<file path="src/rtl/ds_rom_table_seq_if.sv">
// ds_rom_table_seq_if: loader and byte-server bus of the
// ROM-code table; master drives requests, slave answers.
interface ds_rom_table_seq_if #(
   parameter int DEV_W = 2
);
   logic             ld_start;
   logic [DEV_W-1:0] ld_dev;
   logic             ld_en;
   logic [7:0]       ld_byte;
   logic             ld_done;
   logic             ld_ok;
   logic             frame_start;
   logic             byte_req;
   logic [7:0]       byte_out;
   logic             byte_vld;
   logic             byte_last;
   logic             next_dev;
   logic [DEV_W-1:0] device;
   logic             dev_valid;
   logic             none_valid;

   modport master (
      output ld_start, ld_dev, ld_en, ld_byte,
      output frame_start, byte_req, next_dev,
      input  ld_done, ld_ok, byte_out, byte_vld,
      input  byte_last, device, dev_valid, none_valid
   );

   modport slave (
      input  ld_start, ld_dev, ld_en, ld_byte,
      input  frame_start, byte_req, next_dev,
      output ld_done, ld_ok, byte_out, byte_vld,
      output byte_last, device, dev_valid, none_valid
   );
endinterface

</file>
<file path="src/rtl/ds_rom_table_seq.sv">
// ds_rom_table_seq: 1-Wire ROM-code table with CRC-8 check,
// LSB-first byte server and round-robin device sequencer.
module ds_rom_table_seq #(
   parameter int         NUM_DEV      = 4,
   parameter int         CHECK_FAMILY = 1,
   parameter logic [7:0] FAMILY       = 8'h28,
   parameter int         SKIP_INVALID = 1,
   localparam int        DEV_W = (NUM_DEV > 1) ? $clog2(NUM_DEV) : 1
) (
   input logic              clk,
   input logic              rst_n,
   ds_rom_table_seq_if.slave bus
);

   typedef enum logic {IDLE, LOAD} ld_state_t;

   ld_state_t        state, state_nxt;
   logic [7:0]       tbl [NUM_DEV][8];
   logic [NUM_DEV-1:0] valid;
   logic [DEV_W-1:0] idx;
   logic [DEV_W-1:0] device, dev_nxt;
   logic [2:0]       cnt;
   logic [7:0]       crc, crc_upd;
   logic [3:0]       ptr;
   logic             start, wr, fin, ok;
   logic             ld_done, ld_ok;
   logic [7:0]       byte_out;
   logic             byte_vld, byte_last;
   logic             issue;

   function automatic logic [DEV_W-1:0] wrap_add(
      input logic [DEV_W-1:0] d, input int i);
      int s;
      s = int'(d) + i;
      if (s >= NUM_DEV) s = s - NUM_DEV;
      return DEV_W'(s);
   endfunction

   // Out-of-range indices are ignored so the table is never
   // addressed beyond NUM_DEV-1.
   assign start = bus.ld_start && (int'(bus.ld_dev) < NUM_DEV);

   // Dallas CRC-8 (reflected 0x8C) folded over one byte.
   always_comb begin
      crc_upd = crc ^ bus.ld_byte;
      for (int b = 0; b < 8; b++) begin
         crc_upd = crc_upd[0] ? ((crc_upd >> 1) ^ 8'h8C)
                              : (crc_upd >> 1);
      end
   end

   // Loader next-state and write strobes.
   always_comb begin
      state_nxt = state;
      wr        = 1'b0;
      fin       = 1'b0;
      unique case (state)
         IDLE: begin
            if (start) state_nxt = LOAD;
         end
         LOAD: begin
            if (start) begin
               state_nxt = LOAD;
            end else if (bus.ld_en) begin
               wr = 1'b1;
               if (cnt == 3'd7) begin
                  fin       = 1'b1;
                  state_nxt = IDLE;
               end
            end
         end
         default: state_nxt = IDLE;
      endcase
   end

   assign ok = (crc_upd == 8'h00) &&
               ((CHECK_FAMILY == 0) || (tbl[idx][0] == FAMILY));

   // Loader state register.
   always_ff @(posedge clk or negedge rst_n) begin
      if (!rst_n) state <= IDLE;
      else        state <= state_nxt;
   end

   // Table, CRC accumulator and valid bits.
   always_ff @(posedge clk or negedge rst_n) begin
      if (!rst_n) begin
         idx     <= '0;
         cnt     <= '0;
         crc     <= '0;
         valid   <= '0;
         ld_done <= 1'b0;
         ld_ok   <= 1'b0;
         for (int d = 0; d < NUM_DEV; d++)
            for (int b = 0; b < 8; b++)
               tbl[d][b] <= '0;
      end else begin
         ld_done <= fin;
         ld_ok   <= fin & ok;
         if (start) begin
            idx               <= bus.ld_dev;
            cnt               <= '0;
            crc               <= '0;
            valid[bus.ld_dev] <= 1'b0;
         end else if (wr) begin
            tbl[idx][cnt] <= bus.ld_byte;
            crc           <= crc_upd;
            cnt           <= cnt + 3'd1;
         end
         if (fin) valid[idx] <= ok;
      end
   end

   // Next device: nearest valid index above the current one,
   // wrapping; the current device is kept if nothing else is.
   always_comb begin
      dev_nxt = device;
      if (SKIP_INVALID == 0) begin
         dev_nxt = wrap_add(device, 1);
      end else begin
         for (int i = NUM_DEV - 1; i >= 1; i--)
            if (valid[wrap_add(device, i)])
               dev_nxt = wrap_add(device, i);
      end
   end

   // frame_start beats byte_req; pointer parks at 8.
   assign issue = bus.byte_req && !bus.frame_start && !ptr[3];

   // Byte server and device register.
   always_ff @(posedge clk or negedge rst_n) begin
      if (!rst_n) begin
         ptr       <= '0;
         byte_out  <= '0;
         byte_vld  <= 1'b0;
         byte_last <= 1'b0;
         device    <= '0;
      end else begin
         byte_vld  <= 1'b0;
         byte_last <= 1'b0;
         if (issue) begin
            byte_out  <= tbl[device][ptr[2:0]];
            byte_vld  <= 1'b1;
            byte_last <= (ptr == 4'd7);
            ptr       <= ptr + 4'd1;
         end
         if (bus.frame_start || bus.next_dev) ptr <= '0;
         if (bus.next_dev) device <= dev_nxt;
      end
   end

   assign bus.ld_done    = ld_done;
   assign bus.ld_ok      = ld_ok;
   assign bus.byte_out   = byte_out;
   assign bus.byte_vld   = byte_vld;
   assign bus.byte_last  = byte_last;
   assign bus.device     = device;
   assign bus.dev_valid  = valid[device];
   assign bus.none_valid = ~|valid;

endmodule

</file>
<file path="src/flat_wrapper.sv">
// flat-port wrapper written by rule: the top's interface ports become plain ports
module ds_rom_table_seq_flat 
#(
   parameter int         NUM_DEV      = 4,
   parameter int         CHECK_FAMILY = 1,
   parameter logic [7:0] FAMILY       = 8'h28,
   parameter int         SKIP_INVALID = 1,
   localparam int        DEV_W = (NUM_DEV > 1) ? $clog2(NUM_DEV) : 1
)
  (clk, rst_n, bus_ld_start, bus_ld_dev, bus_ld_en, bus_ld_byte, bus_frame_start, bus_byte_req, bus_next_dev, bus_ld_done, bus_ld_ok, bus_byte_out, bus_byte_vld, bus_byte_last, bus_device, bus_dev_valid, bus_none_valid);
  ds_rom_table_seq_if #(.DEV_W(2)) bus_i ();
  input logic clk;
  input logic rst_n;
  input wire logic [$bits(bus_i.ld_start)-1:0] bus_ld_start;
  input wire logic [$bits(bus_i.ld_dev)-1:0] bus_ld_dev;
  input wire logic [$bits(bus_i.ld_en)-1:0] bus_ld_en;
  input wire logic [$bits(bus_i.ld_byte)-1:0] bus_ld_byte;
  input wire logic [$bits(bus_i.frame_start)-1:0] bus_frame_start;
  input wire logic [$bits(bus_i.byte_req)-1:0] bus_byte_req;
  input wire logic [$bits(bus_i.next_dev)-1:0] bus_next_dev;
  output wire logic [$bits(bus_i.ld_done)-1:0] bus_ld_done;
  output wire logic [$bits(bus_i.ld_ok)-1:0] bus_ld_ok;
  output wire logic [$bits(bus_i.byte_out)-1:0] bus_byte_out;
  output wire logic [$bits(bus_i.byte_vld)-1:0] bus_byte_vld;
  output wire logic [$bits(bus_i.byte_last)-1:0] bus_byte_last;
  output wire logic [$bits(bus_i.device)-1:0] bus_device;
  output wire logic [$bits(bus_i.dev_valid)-1:0] bus_dev_valid;
  output wire logic [$bits(bus_i.none_valid)-1:0] bus_none_valid;
  assign bus_i.ld_start = bus_ld_start;
  assign bus_i.ld_dev = bus_ld_dev;
  assign bus_i.ld_en = bus_ld_en;
  assign bus_i.ld_byte = bus_ld_byte;
  assign bus_i.frame_start = bus_frame_start;
  assign bus_i.byte_req = bus_byte_req;
  assign bus_i.next_dev = bus_next_dev;
  assign bus_ld_done = bus_i.ld_done;
  assign bus_ld_ok = bus_i.ld_ok;
  assign bus_byte_out = bus_i.byte_out;
  assign bus_byte_vld = bus_i.byte_vld;
  assign bus_byte_last = bus_i.byte_last;
  assign bus_device = bus_i.device;
  assign bus_dev_valid = bus_i.dev_valid;
  assign bus_none_valid = bus_i.none_valid;
  ds_rom_table_seq #(.NUM_DEV(NUM_DEV), .CHECK_FAMILY(CHECK_FAMILY), .FAMILY(FAMILY), .SKIP_INVALID(SKIP_INVALID)) u_core (.clk(clk), .rst_n(rst_n), .bus(bus_i));
endmodule
</file>
<file path="config.mk">
export PLATFORM = asap7
export DESIGN_NAME = ds_rom_table_seq_flat
export DESIGN_NICKNAME = d
export VERILOG_FILES = /design/src/rtl/ds_rom_table_seq_if.sv /design/src/rtl/ds_rom_table_seq.sv /design/src/flat_wrapper.sv
export SDC_FILE = /design/constraint.sdc
export NUM_CORES = 1
export LEC_CHECK = 0
export BUFFER_PORTS_ARGS = -buffer_cell BUFx2_ASAP7_75t_R
export CORE_MARGIN = 1
export CORE_UTILIZATION = 40
export CORNER = BC
export CTS_CLUSTER_DIAMETER = 20
export DETAILED_ROUTE_END_ITERATION = 6
export GPL_ROUTABILITY_DRIVEN = 0
export PLACE_DENSITY = 0.67
export SLEW_MARGIN = 15
export SYNTH_ARGS = -nofsm -noshare
export SYNTH_HDL_FRONTEND = slang
export SYNTH_SLANG_ARGS = --single-unit
</file>
<file path="constraint.sdc">
# times in ps, capacitances in fF
create_clock -name clk -period 235 [get_ports clk]
set_clock_uncertainty 15 [all_clocks]
set_input_delay 11.75 -clock clk [delete_from_list [all_inputs] [get_ports clk]]
set_output_delay 11.75 -clock clk [all_outputs]
set_load 2 [all_outputs]
</file>
Word-level counts from Yosys, hierarchy flattened
Index checks and enable logic that the tools add are counted.
- flip-flop bits (word level): 292
- input port bits: 17
- output and inout port bits: 16
- logic and storage cells: 171
- add/subtract/negate cells: 8
- $lt $le $gt $ge: 17
- equal/unequal tests: 3
- multiplexer cells: 63
- bitwise gates (word level): 18
- reduce and logical (&&, ||, !) cells: 18
- operators with widths (cell ; number):
    2-to-1 mux 64 bit ; 5
    binary-select mux 64 bit (select 2 bit) ; 2
    bitwise mux 256 bit ; 1
    demux 64 bit (select 2 bit) ; 1
    2-to-1 mux 8 bit ; 13
    inverter 2 -> 3 bit ; 10
    binary-select mux 8 bit (select 3 bit) ; 1
    demux 8 bit (select 3 bit) ; 1
    2-to-1 mux 1 bit ; 19
    < comparator 2 x 3 -> 1 bit (second input constant) ; 6
    2-to-1 mux 4 bit ; 4
    >= comparator 3 bit (second input constant) ; 5
    2-to-1 mux 2 bit ; 6
    binary-select mux 1 bit (select 2 bit) ; 4
    == test 8 x 6 -> 1 bit (second input constant) ; 1
    >= comparator 4 bit (second input constant) ; 2
    logical NOT 8 bit ; 1
    inverter 3 -> 4 bit ; 2
    XOR 8 bit ; 1
    logical AND 1 bit ; 7
    adder 2 x 2 -> 3 bit (second input constant) ; 2
    2-to-1 mux 3 bit ; 2
    subtractor 2 x 1 -> 2 bit (second input constant) ; 3
    adder 4 x 1 -> 4 bit (second input constant) ; 1
    other kinds (20) ; 27

Logic depth before layout (Yosys ltp)
Gate-level depths: netlist of the first run.
- depth in word-level cells: 21
- gate-level depth with buffers: 9
- gate-level depth less buffers: 6

Least setup slack after synthesis of the first run
Ideal clock, no wire load.
- path kind: register to register
- start: register u_core.cnt[0]
- end: register u_core.tbl[196] (netlist name)
- setup time: 14.7 ps
- data arrival time: 204.6 ps
- data required time: 205.3 ps
- setup slack: 0.8 ps
- stages on the path, launching flop included: 9
- path buffers: 3
- period minus slack after synthesis: 234.2 ps
- cell sequence: DFFASRHQNx1 BUFx6f OR3x1 OR4x2 OR2x4 BUFx4f BUFx4f NAND2x1 OA21x2
- cells in the longest elaborated chain, start to end: 8
- elaborated cells between the ends (all ways): 9
- classes of those cells: order compare: 2; mux: 5; bitwise: 1; reduce/logical: 1
- ends and longest elaborated chain (what ; line ; source):
    start: declaration ; ds_rom_table_seq.sv:22 ; logic [2:0] cnt;
    start signal: assignment ; ds_rom_table_seq.sv:108 ; cnt <= cnt + 3'd1;
    inverter 3 -> 4 bit (not written as such) * ; ds_rom_table_seq.sv:106 ; tbl[idx][cnt] <= bus.ld_byte;
    >= comparator 4 bit (not written as such) or < comparator 4 x 1 -> 1 bit (tied branches) ; ds_rom_table_seq.sv:106 ;
    logical AND 1 bit (not written as such) ; ds_rom_table_seq.sv:106 ;
    2-to-1 mux 8 bit (not written as such) ; ds_rom_table_seq.sv:106 ;
    demux 8 bit (select 3 bit) * ; ds_rom_table_seq.sv:106 ;
    2-to-1 mux 64 bit (not written as such) * ; ds_rom_table_seq.sv:106 ;
    demux 64 bit (select 2 bit) * ; ds_rom_table_seq.sv:106 ;
    bitwise mux 256 bit * ; ds_rom_table_seq.sv:106 ;
    end signal: indexed assignment ; ds_rom_table_seq.sv:106 ;
    end: declaration ; ds_rom_table_seq.sv:18 ; logic [7:0] tbl [NUM_DEV][8];
Mark *: on every way between the ends. The rest lies on a longest branch, timed or not.
A chain may end at the register's enable or synchronous reset.

Worst setup path in the final report of the first run
- start: register u_core.device[0] (netlist: u_core.bus.device[0])
- end: register u_core.byte_out[3] (netlist: u_core.bus.byte_out[3])
- cells in the longest elaborated chain, start to end: 7
- ends and longest elaborated chain (what ; line ; source):
    start: declaration ; ds_rom_table_seq.sv:21 ; logic [DEV_W-1:0] device, dev_nxt;
    start signal: assignment ; ds_rom_table_seq.sv:148 ; if (bus.next_dev) device <= dev_nxt;
    inverter 2 -> 3 bit (not written as such) ; ds_rom_table_seq.sv:142 ; byte_out <= tbl[device][ptr[2:0]];
    binary-select mux 64 bit (select 2 bit) ; ds_rom_table_seq.sv:142 ;
    2-to-1 mux 64 bit (not written as such) (2 in a row) ; ds_rom_table_seq.sv:142 ;
    binary-select mux 8 bit (select 3 bit) ; ds_rom_table_seq.sv:142 ;
    2-to-1 mux 8 bit (not written as such) (2 in a row) ; ds_rom_table_seq.sv:142 ;
    end signal: assignment ; ds_rom_table_seq.sv:142 ;
    end: declaration ; ds_rom_table_seq.sv:27 ; logic [7:0] byte_out;
No other way between the ends. The select of a mux whose other input is x is not followed.

==> results.md, run 1 <==
- Top FF cell, synth: DFFASRHQNx1
- Most frequent cells in the layout: 306 x AO21x1, 292 x DFFASRHQNx1, 292 x TIEHIx1, 248 x NOR2x1, 118 x INVx1
- CP cell instances: BUFx6f -> BUFx6f -> BUFx12f -> NAND2x1 -> OA211x2 -> OR3x1 -> AND3x1 -> OR4x1 -> AO32x1
- Reg2reg setup slack: -15 ps
- Crit path capture: u_core.bus.byte_out[3]$_DFFE_PN0P_
- Netlist cell types: 38
- Worst skew pair latency: 67 ps
- Count of final setup violators: 9
- CP Capture Type: flip-flop
- CTS tree: done
- Setup slack after layout: -15.4 ps
- Largest net degree at the start of global routing: 56
- Via Count: 16.1k
- Nets@finish: 1971
- Total GRT Usage: 9.52%
- Fmax: roughly 4 GHz
- Layout area overhead: 13.8%
- Final Hold Fails: 0
- Final cell count without fillers: around 2.1k
- Pins Over Slew Limit: 0
- Synth warn: 1
- Crit path from: u_core.bus.device[0]$_DFFE_PN0P_
- Via-per-instance ratio: around 7.5
- Routed Antenna Nets: 0
- Post-Synthesis Cells: 1586
- RR Startpoint: u_core.bus.device[0]$_DFFE_PN0P_
- Detailed-route DRC error count: 0
- Power per cell area: about 25000 nW/um2
- Clock-pin slew on the worst setup and hold paths: 14 ps
- Share of layout cells above drive strength 1: ~25%
- Die footprint: ~670 um2
- Place WS: 3.91 ps
- First-pass GRT wire length: around 8100 um
- Avg WL per Cell: roughly 2.5 um
- Clock root buffer: BUFx8
- Cell mode on critical path: BUFx6f
- Worst Hold Class: primary input to flip-flop
- Synth Register Bits: between 200 and 300
- CP max stage delay: 47 ps
- Worst r2r dst: u_core.bus.byte_out[3]$_DFFE_PN0P_
- Syn_area_per_cell: between 0.1 and 0.15 um2
- Area occupied by multi-input gates: around 100 um2
- H-Tree Depth: 1
- Leakage power: 136 nW
- Util after Layout: a little under half
- Num rows: between 80 and 90
- Vias in the first global route: between 10k and 15k
- Longest Clk Path Bufs: 3
- Starting Density: 40.7%
- Relative slew slack: a little under a quarter
- Commonest non-fill, non-tap cell in the layout: AO21x1
- Post-DP HPWL: ~3500 um
- Data arrival, critical path: around 300 ps
- Dpl cells: 2037
- Number of max-cap violations: 0
- TritonCTS Buffers: 17
- CP startpoint kind: flip-flop
- CTS sink cnt: 292
- Worst-Margin Slew: between 200 and 250 ps
- Fin crit share: 107%
- Drt pass-1 iters: 4
- Core area: between 500 and 600 um2
- Status: finished, violations left
- FF/Latch Area: roughly 110 um2
- Placement-stage cell area: around 250 um2
- Crit path max-delay cell type: DFFASRHQNx1
- Chip Height: roughly 26 um
- Routed wire length: between 5000 and 6000 um
- Die X: 25.8 um
- Failing checks: negative setup slack
- Ant diodes: 0
- Total grt overflow: 0
- Setup tns final: -101 ps
- RSZ-0062 raised after global routing: yes
- Boundary pin count: 33
- Crit Path Class: flip-flop to flip-flop
- I/O Buffers: 32
- CP max FO: 16
- R2R cell count: 9
- Filler cells: between 2k and 3k
- Tmin final: 250 ps
- Seq/Total Area, Yosys: between 40 and 50%
- Required time worst endpoint: approximately 280 ps
- Post-route cell area: approximately 260 um2
- Peak VDD IR: around 8 mV
- Async SR Flop Fraction: 100%
- Synth Cell Area: ~230 um2
- Starting DRT DRC Count: 427
==> routing by layer <==
layer	GRT usage, %	vias up	share of wire [%]	wire (um)
M1	-	5712	-	-
M2	24.3	9232	38	2030
M3	19.1	1069	49	2620
M4	2.01	69	12	615
M5	1.03	2	1.4	77
M6	0	0	0	0
M7	0	-	0	0
==> Yosys cell counts, types with 20 or more instances <==
| library cell | n | area share (%) |
|---|---|---|
| AND3x1 | 20 | 0.77 |
| NOR2x2 | 21 | 1.3 |
| AND2x2 | 71 | 2.7 |
| BUFx2 | 83 | 2.7 |
| OA21x2 | 56 | 2.5 |
| OA211x2 | 92 | 4.7 |
| INVx1 | 119 | 2.3 |
| NOR2x1 | 248 | 9.5 |
| OR3x1 | 22 | 0.85 |
| DFFASRHQNx1 | 292 | 49 |
| AO21x1 | 307 | 12 |
| NAND2x1 | 105 | 4.0 |
==> registers in the layout, indices dropped and copies added (netlist names) <==
name,count
u_core.bus.byte_last,1
u_core.bus.byte_out,8
u_core.bus.byte_vld,1
u_core.bus.device,2
u_core.bus.ld_done,1
u_core.bus.ld_ok,1
u_core.cnt,3
u_core.crc,8
u_core.idx,2
u_core.ptr,4
u_core.state,1
u_core.tbl,256
u_core.valid,4
==> cell type report <==
| type | count | area share, % |
|---|---|---|
| clock inverter | 1 | 0.135 |
| inverter | 121 | 2.09 |
| tap | 174 | 1.96 |
| clock buffer | 27 | 2.48 |
| timing repair buffer | 178 | 6.51 |
| tie | 292 | 4.94 |
| sequential | 292 | 42.8 |
| multi-input combinational | 1052 | 39.1 |
==> logic make-up (layout without fill, tap and decap cells) <==
| family | count (synthesis) | after routing | synth area share, % |
|---|---|---|---|
| compound gates | 504 | 504 | 21.9 |
| xor+xnor | 22 | 22 | 1.55 |
| buf+inv | 241 | 327 | 6.82 |
| flops | 292 | 292 | 48.7 |
| other cells | 1 | 292 | 0.0192 |
| simple gates | 526 | 526 | 21.0 |
==> report_power, final <==
group / total (W) / switching [W] / internal (W) / leakage (nW)
logic: 0.00280 / 0.00132 / 0.00148 / 93.9
registers: 0.00238 / 0.000274 / 0.00210 / 35.8
clock network: 0.00141 / 0.000660 / 0.000754 / 6.36
==> stage by stage <==
step                power, W  hold WS [ps]
floorplan            0.00453         -20.2
global placement     0.00503          4.20
detailed placement   0.00504          4.03
CTS                  0.00657         0.380
global route         0.00678         0.615
finish               0.00659         0.706
==> worst max-delay path, delay by kind of cell, from the launching register on <==
kind                   cells  cell delay (ps)
and+or+nand+nor            4               72
AOI/OAI and AO/OA          2               49
buffers and inverters      3               52
DFF                        1               47
==> how the worst min path moves through the flow <==
stage / from / end / cells past startpoint
2_1_floorplan: rst_n / u_core.bus.byte_last$_DFF_PN0_ / 0
3_3_place_gp: rst_n / u_core.tbl[72]$_DFFE_PN0P_ / 1
3_5_place_dp: rst_n / u_core.tbl[8]$_DFFE_PN0P_ / 1
4_1_cts: bus_ld_byte[1] / u_core.tbl[169]$_DFFE_PN0P_ / 4
5_1_grt: bus_ld_byte[2] / u_core.tbl[170]$_DFFE_PN0P_ / 4
6_report: bus_ld_byte[2] / u_core.tbl[170]$_DFFE_PN0P_ / 4
==> repair_timing <==
item / CTS / global route
endpoints found under the setup margin: 1 / 42
setup buffers: 5 / 8
hold endpoints to repair: 580 / 10
hold buffers: 54 / 3
resized for setup: 11 / 3
pin swaps: 0 / 3
cloned: 2 / 0
No activity file was read; power rests on OpenSTA's default activity.
==> run 2, diff against run 1 <==
--- a/config.mk
+++ b/config.mk
@@ -9,6 +9,7 @@
 export CORE_MARGIN = 1
 export CORE_UTILIZATION = 40
 export CORNER = BC
+export CTS_BUF_LIST = BUFx8_ASAP7_75t_R
 export CTS_CLUSTER_DIAMETER = 20
 export DETAILED_ROUTE_END_ITERATION = 6
 export GPL_ROUTABILITY_DRIVEN = 0
==> run 2 against run 1 <==
  * The flow still finishes with violations (negative setup slack)
  * Sequential share of layout area down 0.32 points
  * Flip-flop and latch count unchanged
  * Clock power up 6%
  * Wire length up 1.8%
  * Combinational power up 3%
  * Critical endpoint is now u_core.bus.byte_out[4]$_DFFE_PN0P_
  * Global-route usage up 0.16 points
  * Clock-buffer cell count up 15
==> results.md, run 2 (synthesized netlist as in run 1, its figures left out) <==
- Required time worst endpoint: 277 ps (-2 ps)
- Setup slack after layout: -12.4 ps (+3.02 ps)
- Largest register FFs: 256 (unchanged)
- Vias in the first global route: 14.1k (+0.74%)
- Worst Hold Class: primary input to flip-flop
- Count of final setup violators: 9 (unchanged)
- Relative slew slack: 33.5% (+10 points)
- Tmin final: 247 ps (-3.02 ps)
- Dpl cells: 2037 (unchanged)
- Starting DRT DRC Count: 404 (-5.4%)
- Boundary pin count: 33 (unchanged)
- I/O Buffers: 32 (unchanged)
- Chip Height: 25.8 um (unchanged)
- Fmax: 4.04 GHz (+1.2%)
- Largest reg by FF count: u_core.tbl
- Top Registers: u_core.tbl x256, u_core.bus.byte_out x8, u_core.crc x8
- Post-DP HPWL: 3530 um (unchanged)
- Final Hold Fails: 0 (unchanged)
- Clock-pin slew on the worst setup and hold paths: 11 ps (-3 ps)
- Status: finished, violations left
- Via Count: 16.3k (+1.2%)
- Final cell count without fillers: 2163 (+1.2%)
- Longest Clk Path Bufs: 3 (unchanged)
- Crit Path Class: flip-flop to flip-flop
- Worst hold slack: 2.21 ps (+1.51 ps)
- Worst-Margin Slew: 213 ps (-33.2 ps)
- Via-per-instance ratio: 7.53 (about the same)
- CTS tree: done
- CP Capture Type: flip-flop
- CP startpoint kind: flip-flop
- TritonCTS Buffers: 35 (+18)
- Largest net degree at the start of global routing: 55 (-1.8%)
- First-pass GRT wire length: 8180 um (+0.69%)
- Commonest non-fill, non-tap cell in the layout: AO21x1
- Ant diodes: 0 (unchanged)
- Avg WL per Cell: 2.51 um (+0.54%)
- Routed wire length: 5440 um (+1.8%)
- Peak VDD IR: 8.38 mV (+2.0%)
- Failing checks: negative setup slack
- Most frequent cells in the layout: 306 x AO21x1, 292 x DFFASRHQNx1, 292 x TIEHIx1, 248 x NOR2x1, 127 x INVx1
- Drt pass-1 iters: 4 (unchanged)
- H-Tree Depth: 2 (+1)
- Starting Density: 40.7% (unchanged)
- Num rows: 87 (unchanged)
- Clock root buffer: BUFx8
- CP max FO: 13 (-3)
- RSZ-0062 raised after global routing: yes
- Power per cell area: 25900 nW/um2 (+1.6%)
- Data arrival, critical path: 290 ps (-5 ps)
- CTS sink cnt: 292 (unchanged)
- Leakage power: 137 nW (+0.86%)
- Worst skew pair latency: 64 ps (-3 ps)
- Die footprint: 668 um2 (unchanged)
- Fin crit share: 105% (-1.3 points)
- Total power: 0.00675 W (+2.4%)
- Die X: 25.8 um (unchanged)
- Core area: 558 um2 (unchanged)
- Setup tns final: -72.9 ps (+28.5 ps)
- Layout area overhead: 14.7%
- Util after Layout: 46.7% (+0.35 points)
- Number of max-cap violations: 0 (unchanged)
- Detailed-route DRC error count: 0 (unchanged)
- Pins Over Slew Limit: 0 (unchanged)
- Share of layout cells above drive strength 1: 25.4% (+0.58 points)
- Total grt overflow: 0 (unchanged)
- Total GRT Usage: 9.68% (+0.16 points)
- Routed Antenna Nets: 0 (unchanged)
- Nets@finish: 1988 (+0.86%)
==> run 2: cell count changes in the layout (fill, tap and decap cells not counted), moves of 2 or more <==
cell / previous run / this run
BUFx8: 8 / 42
BUFx16f: 14 / 0
BUFx2: 92 / 83
INVx1: 118 / 127
BUFx6f: 31 / 25
BUFx12f: 4 / 9
INVx2: 1 / 5
BUFx4: 1 / 4
AND2x2: 71 / 69
AND2x4: 0 / 2
BUFx3: 53 / 55
==> run 2: layout make-up <==
type	count	area [um2]
clock buffer	42	7.35
inverter	121	5.41
multi-input combinational	1052	101
timing repair buffer	177	17.4
sequential	292	111
clock inverter	13	0.627
fill	2759	298
tap	174	5.07
tie	292	12.8
==> run 2: power breakdown <==
group | total, W | leakage [nW] | internal (W) | switching (W)
sequential | 0.00238 | 35.8 | 0.00211 | 0.000274
clock | 0.00149 | 6.67 | 0.000818 | 0.000670
combinational | 0.00288 | 94.8 | 0.00154 | 0.00134
total | 0.00675 | 137 | 0.00446 | 0.00228
==> run 2: path summary, 6_finish.rpt <==
| check | end | start | slack (ps) | depth (start not counted) |
|---|---|---|---|---|
| worst min register to register | u_core.crc[5]$_DFFE_PN0P_ | u_core.crc[5]$_DFFE_PN0P_ | 27 | 1 |
| worst max-delay path | u_core.bus.byte_out[4]$_DFFE_PN0P_ | u_core.bus.device[0]$_DFFE_PN0P_ | -12 | 9 |
| max in group asynchronous | u_core.tbl[187]$_DFFE_PN0P_ | rst_n | 72 | 6 |
| worst min-delay path | u_core.tbl[191]$_DFFE_PN0P_ | bus_ld_byte[7] | 2 | 4 |
| worst max register to register | u_core.bus.byte_out[4]$_DFFE_PN0P_ | u_core.bus.device[0]$_DFFE_PN0P_ | -12 | 9 |
| min in group asynchronous | u_core.tbl[185]$_DFFE_PN0P_ | rst_n | 2 | 6 |
==> run 2: critical path, cell delays in order, from the launching register on <==
cell and delay, ps:
DFFASRHQNx1 46, BUFx6f 18, BUFx12f 17, BUFx12f 16
NAND2x1 6, OA211x2 27, OR3x1 23, AND3x1 15
OR4x1 29, AO32x1 21
==> run 2: metrics by stage <==
| stage | cell area [um2] | setup WS (ps) |
|---|---|---|
| floorplan | 240 | 0.781 |
| global placement | 245 | 5.27 |
| detailed placement | 245 | 3.91 |
| CTS | 258 | -7.28 |
| global route | 261 | -16.0 |
| finish | 261 | -12.4 |
==> run 2: repair_timing <==
| item | 4_1_cts | 5_1_grt |
|---|---|---|
| gates resized for setup | 11 | 12 |
| cloned | 2 | 3 |
| setup endpoints to repair | 1 | 30 |
| setup buffers | 5 | 9 |
| pin swaps | 0 | 2 |
| hold endpoints to repair | 567 | 1 |
| hold buffers | 51 | 1 |
==> run 2: metal layers <==
metal	wire length [um]	global-route usage, %	part of all wire [%]
M7	0	0	0
M6	0	0	0
M2	2050	24.7	38
M4	668	2.12	12
M5	91	1.62	1.7
M3	2620	19.0	48
==> run 3, diff against run 2 <==
--- a/config.mk
+++ b/config.mk
@@ -7,13 +7,14 @@
 export LEC_CHECK = 0
 export BUFFER_PORTS_ARGS = -buffer_cell BUFx2_ASAP7_75t_R
 export CORE_MARGIN = 1
-export CORE_UTILIZATION = 40
+export CORE_UTILIZATION = 58
 export CORNER = BC
 export CTS_BUF_LIST = BUFx8_ASAP7_75t_R
 export CTS_CLUSTER_DIAMETER = 20
 export DETAILED_ROUTE_END_ITERATION = 6
 export GPL_ROUTABILITY_DRIVEN = 0
-export PLACE_DENSITY = 0.67
+export MAX_ROUTING_LAYER = M5
+export PLACE_DENSITY = 0.88
 export SLEW_MARGIN = 15
 export SYNTH_ARGS = -nofsm -noshare
 export SYNTH_HDL_FRONTEND = slang
==> run 3 against run 2 <==
  * The flow still finishes with violations (negative setup slack)
  * Worst hold slack got worse by 1.2 ps
  * Critical path depth increased by 1
  * Maximum frequency increased by 1.5%
  * Critical endpoint is now u_core.bus.byte_out[7]$_DFFE_PN0P_
==> results.md, run 3 (synthesized netlist as in run 1, its figures left out) <==
- Relative slew slack: 39.5% (+6.0 points)
- Fmax: 4.10 GHz (+1.5%)
- Cell mode on critical path: BUFx3
- FF/Latch Area: 111 um2 (unchanged)
- Area occupied by multi-input gates: 101 um2 (+0.19%)
- Avg WL per Cell: 2.45 um (-2.4%)
- Ant diodes: 0 (unchanged)
- Pins Over Slew Limit: 0 (unchanged)
- Longest Clk Path Bufs: 3 (unchanged)
- Dpl cells: 1999 (-1.9%)
- Crit path max-delay cell type: DFFASRHQNx1
- Layout area overhead: 15.2%
- Total grt overflow: 0 (unchanged)
- Starting Density: 58.4% (+18 points)
- RR Startpoint: u_core.bus.device[0]$_DFFE_PN0P_
- RSZ-0062 raised after global routing: yes
- Commonest non-fill, non-tap cell in the layout: AO21x1
- Required time worst endpoint: 269 ps (-9 ps)
- CTS sink cnt: 292 (unchanged)
- Drt pass-1 iters: 6 (+2)
- Die footprint: 475 um2 (-29%)
- CP Buf/Inv Count: 4 (+1)
- Post-DP HPWL: 3290 um (-6.9%)
- CP top delay family: buffers and inverters
- Top Registers: u_core.tbl x256, u_core.bus.byte_out x8, u_core.crc x8
- CP max stage delay: 43 ps (-3 ps)
- Fin crit share: 104% (-1.5 points)
- Most frequent cells in the layout: 307 x AO21x1, 292 x DFFASRHQNx1, 292 x TIEHIx1, 247 x NOR2x1, 127 x INVx1
- Nets@finish: 1992 (+0.20%)
- Leakage power: 139 nW (+1.3%)
- Share of layout cells above drive strength 1: 26.2% (+0.75 points)
- Chip Height: 21.8 um (-16%)
- Routed wire length: 5270 um (-3.1%)
- Num rows: 73 (-16%)
- CP max FO: 7 (-6)
- R2R cell count: 10 (+1)
- Final Hold Fails: 0 (unchanged)
- Peak VDD IR: 8.96 mV (+6.9%)
- Routed Antenna Nets: 0 (unchanged)
- Count of final setup violators: 10 (+1)
- Filler cells: 1727 (-37%)
- Power per cell area: 26400 nW/um2 (+1.8%)
- Worst-Margin Slew: 194 ps (-19.2 ps)
- Final cell count without fillers: 2147 (-0.74%)
- Core area: 390 um2 (-30%)
- I/O Buffers: 32 (unchanged)
- Clock-pin slew on the worst setup and hold paths: 13 ps (+2 ps)
- Largest register FFs: 256 (unchanged)
- TritonCTS Buffers: 35 (unchanged)
- WL M4: 910 um (+36%)
- Clock root buffer: BUFx8
- CTS tree: done
- Detailed-route DRC error count: 0 (unchanged)
- Crit path from: u_core.bus.device[0]$_DFFE_PN0P_
- Total GRT Usage: 16.8% (+7.2 points)
- CP Capture Type: flip-flop
- Starting DRT DRC Count: 490 (+21%)
- Worst skew pair latency: 63 ps (about the same)
- Die X: 21.8 um (-16%)
- Boundary pin count: 33 (unchanged)
- Tmin final: 244 ps (-3.60 ps)
- Critical path depth in cells: 10 (+1)
- M3 WL: 2710 um (+3.4%)
- Largest reg by FF count: u_core.tbl
- Failing checks: negative setup slack
- Vias in the first global route: 14.4k (+2.4%)
- H-Tree Depth: 2 (unchanged)
- Util after Layout: 67.2% (+21 points)
- Status: finished, violations left
- Via-per-instance ratio: 7.64 (+1.5%)
- First-pass GRT wire length: 7920 um (-3.1%)
- Largest net degree at the start of global routing: 63 (+15%)
- CP startpoint kind: flip-flop
- Number of max-cap violations: 0 (unchanged)
- Worst Hold Class: primary input to flip-flop
- Setup slack after layout: -8.81 ps (+3.60 ps)
- HP Start: bus_ld_byte[0]
- Data arrival, critical path: 277 ps (-12 ps)
- Hold Crit Depth: 4 (unchanged)
- Via Count: 16.4k (+0.75%)
- CP cell instances: BUFx3 -> BUFx3 -> BUFx6f -> BUFx12f -> AND2x2 -> AO21x1 -> AOI22x1 -> AND3x1 -> OR4x1 -> AO32x1
- WL M2: 1570 um (-24%)
- Crit Path Class: flip-flop to flip-flop
## run 3: cell types whose count changed in the layout (fill, tap and decap cells not counted), sizes merged
cell / previous run / this run
BUF: 219 / 227
INV: 134 / 138
## run 3: path summary, 6_finish.rpt
check | slack [ps] | end
max reg2reg | -9 | u_core.bus.byte_out[7]$_DFFE_PN0P_
min in group asynchronous | 5 | u_core.tbl[11]$_DFFE_PN0P_
min reg2reg | 26 | u_core.crc[6]$_DFFE_PN0P_
min | 1 | u_core.tbl[128]$_DFFE_PN0P_
max | -9 | u_core.bus.byte_out[7]$_DFFE_PN0P_
max in group asynchronous | 87 | u_core.tbl[82]$_DFFE_PN0P_
## run 3: layout make-up
cell class	count	area share, %
clock buffer	46	3.07
sequential	292	42.3
tap	146	1.63
tie	292	4.88
multi-input combinational	1052	38.8
inverter	121	2.06
timing repair buffer	181	6.96
clock inverter	17	0.340
## run 3: worst min-delay path: stages
cell    delay [ps]
BUFx2           10
BUFx2           13
BUFx3           29
OA21x2          24
## run 3: what timing repair did
action                     4_1_cts  5_1_grt
hold endpoints to repair       525        2
gates cloned                     3        6
hold buffers                    49        2
pin swaps                        0       24
setup endpoints to repair        2       43
resized for setup               13       23
setup buffers                    7       20
## run 3: routing by layer
layer  global-route usage (%)  part of all wire [%]  up-vias
M3                       27.1                    52     1532
M7                          -                     0        -
M6                          -                     0        0
M1                          -                     -     5771
M5                       1.59                   1.5        0
M4                       2.79                    17       85
M2                       31.7                    30     9014
## run 3: per-stage QoR
step / setup slack, ps / area (um2) / setup TNS (ps) / hold slack, ps / power (W)
global placement: 0.342 / 244 / 0 / 11.3 / 0.00493
global route: -9.84 / 262 / -74.0 / 0.460 / 0.00705
CTS: -12.0 / 258 / -82.4 / 0.364 / 0.00669
detailed placement: -0.404 / 244 / -0.404 / 11.0 / 0.00497
floorplan: 0.781 / 240 / 0 / -20.2 / 0.00453
finish: -8.81 / 262 / -55.8 / 1.01 / 0.00690
## run 3: where the power goes
group	internal (W)	total (W)	leakage (nW)	switching [W]
combinational	0.00156	0.00292	95.8	0.00136
clock	0.000900	0.00160	7.44	0.000700
sequential	0.00210	0.00239	35.8	0.000281
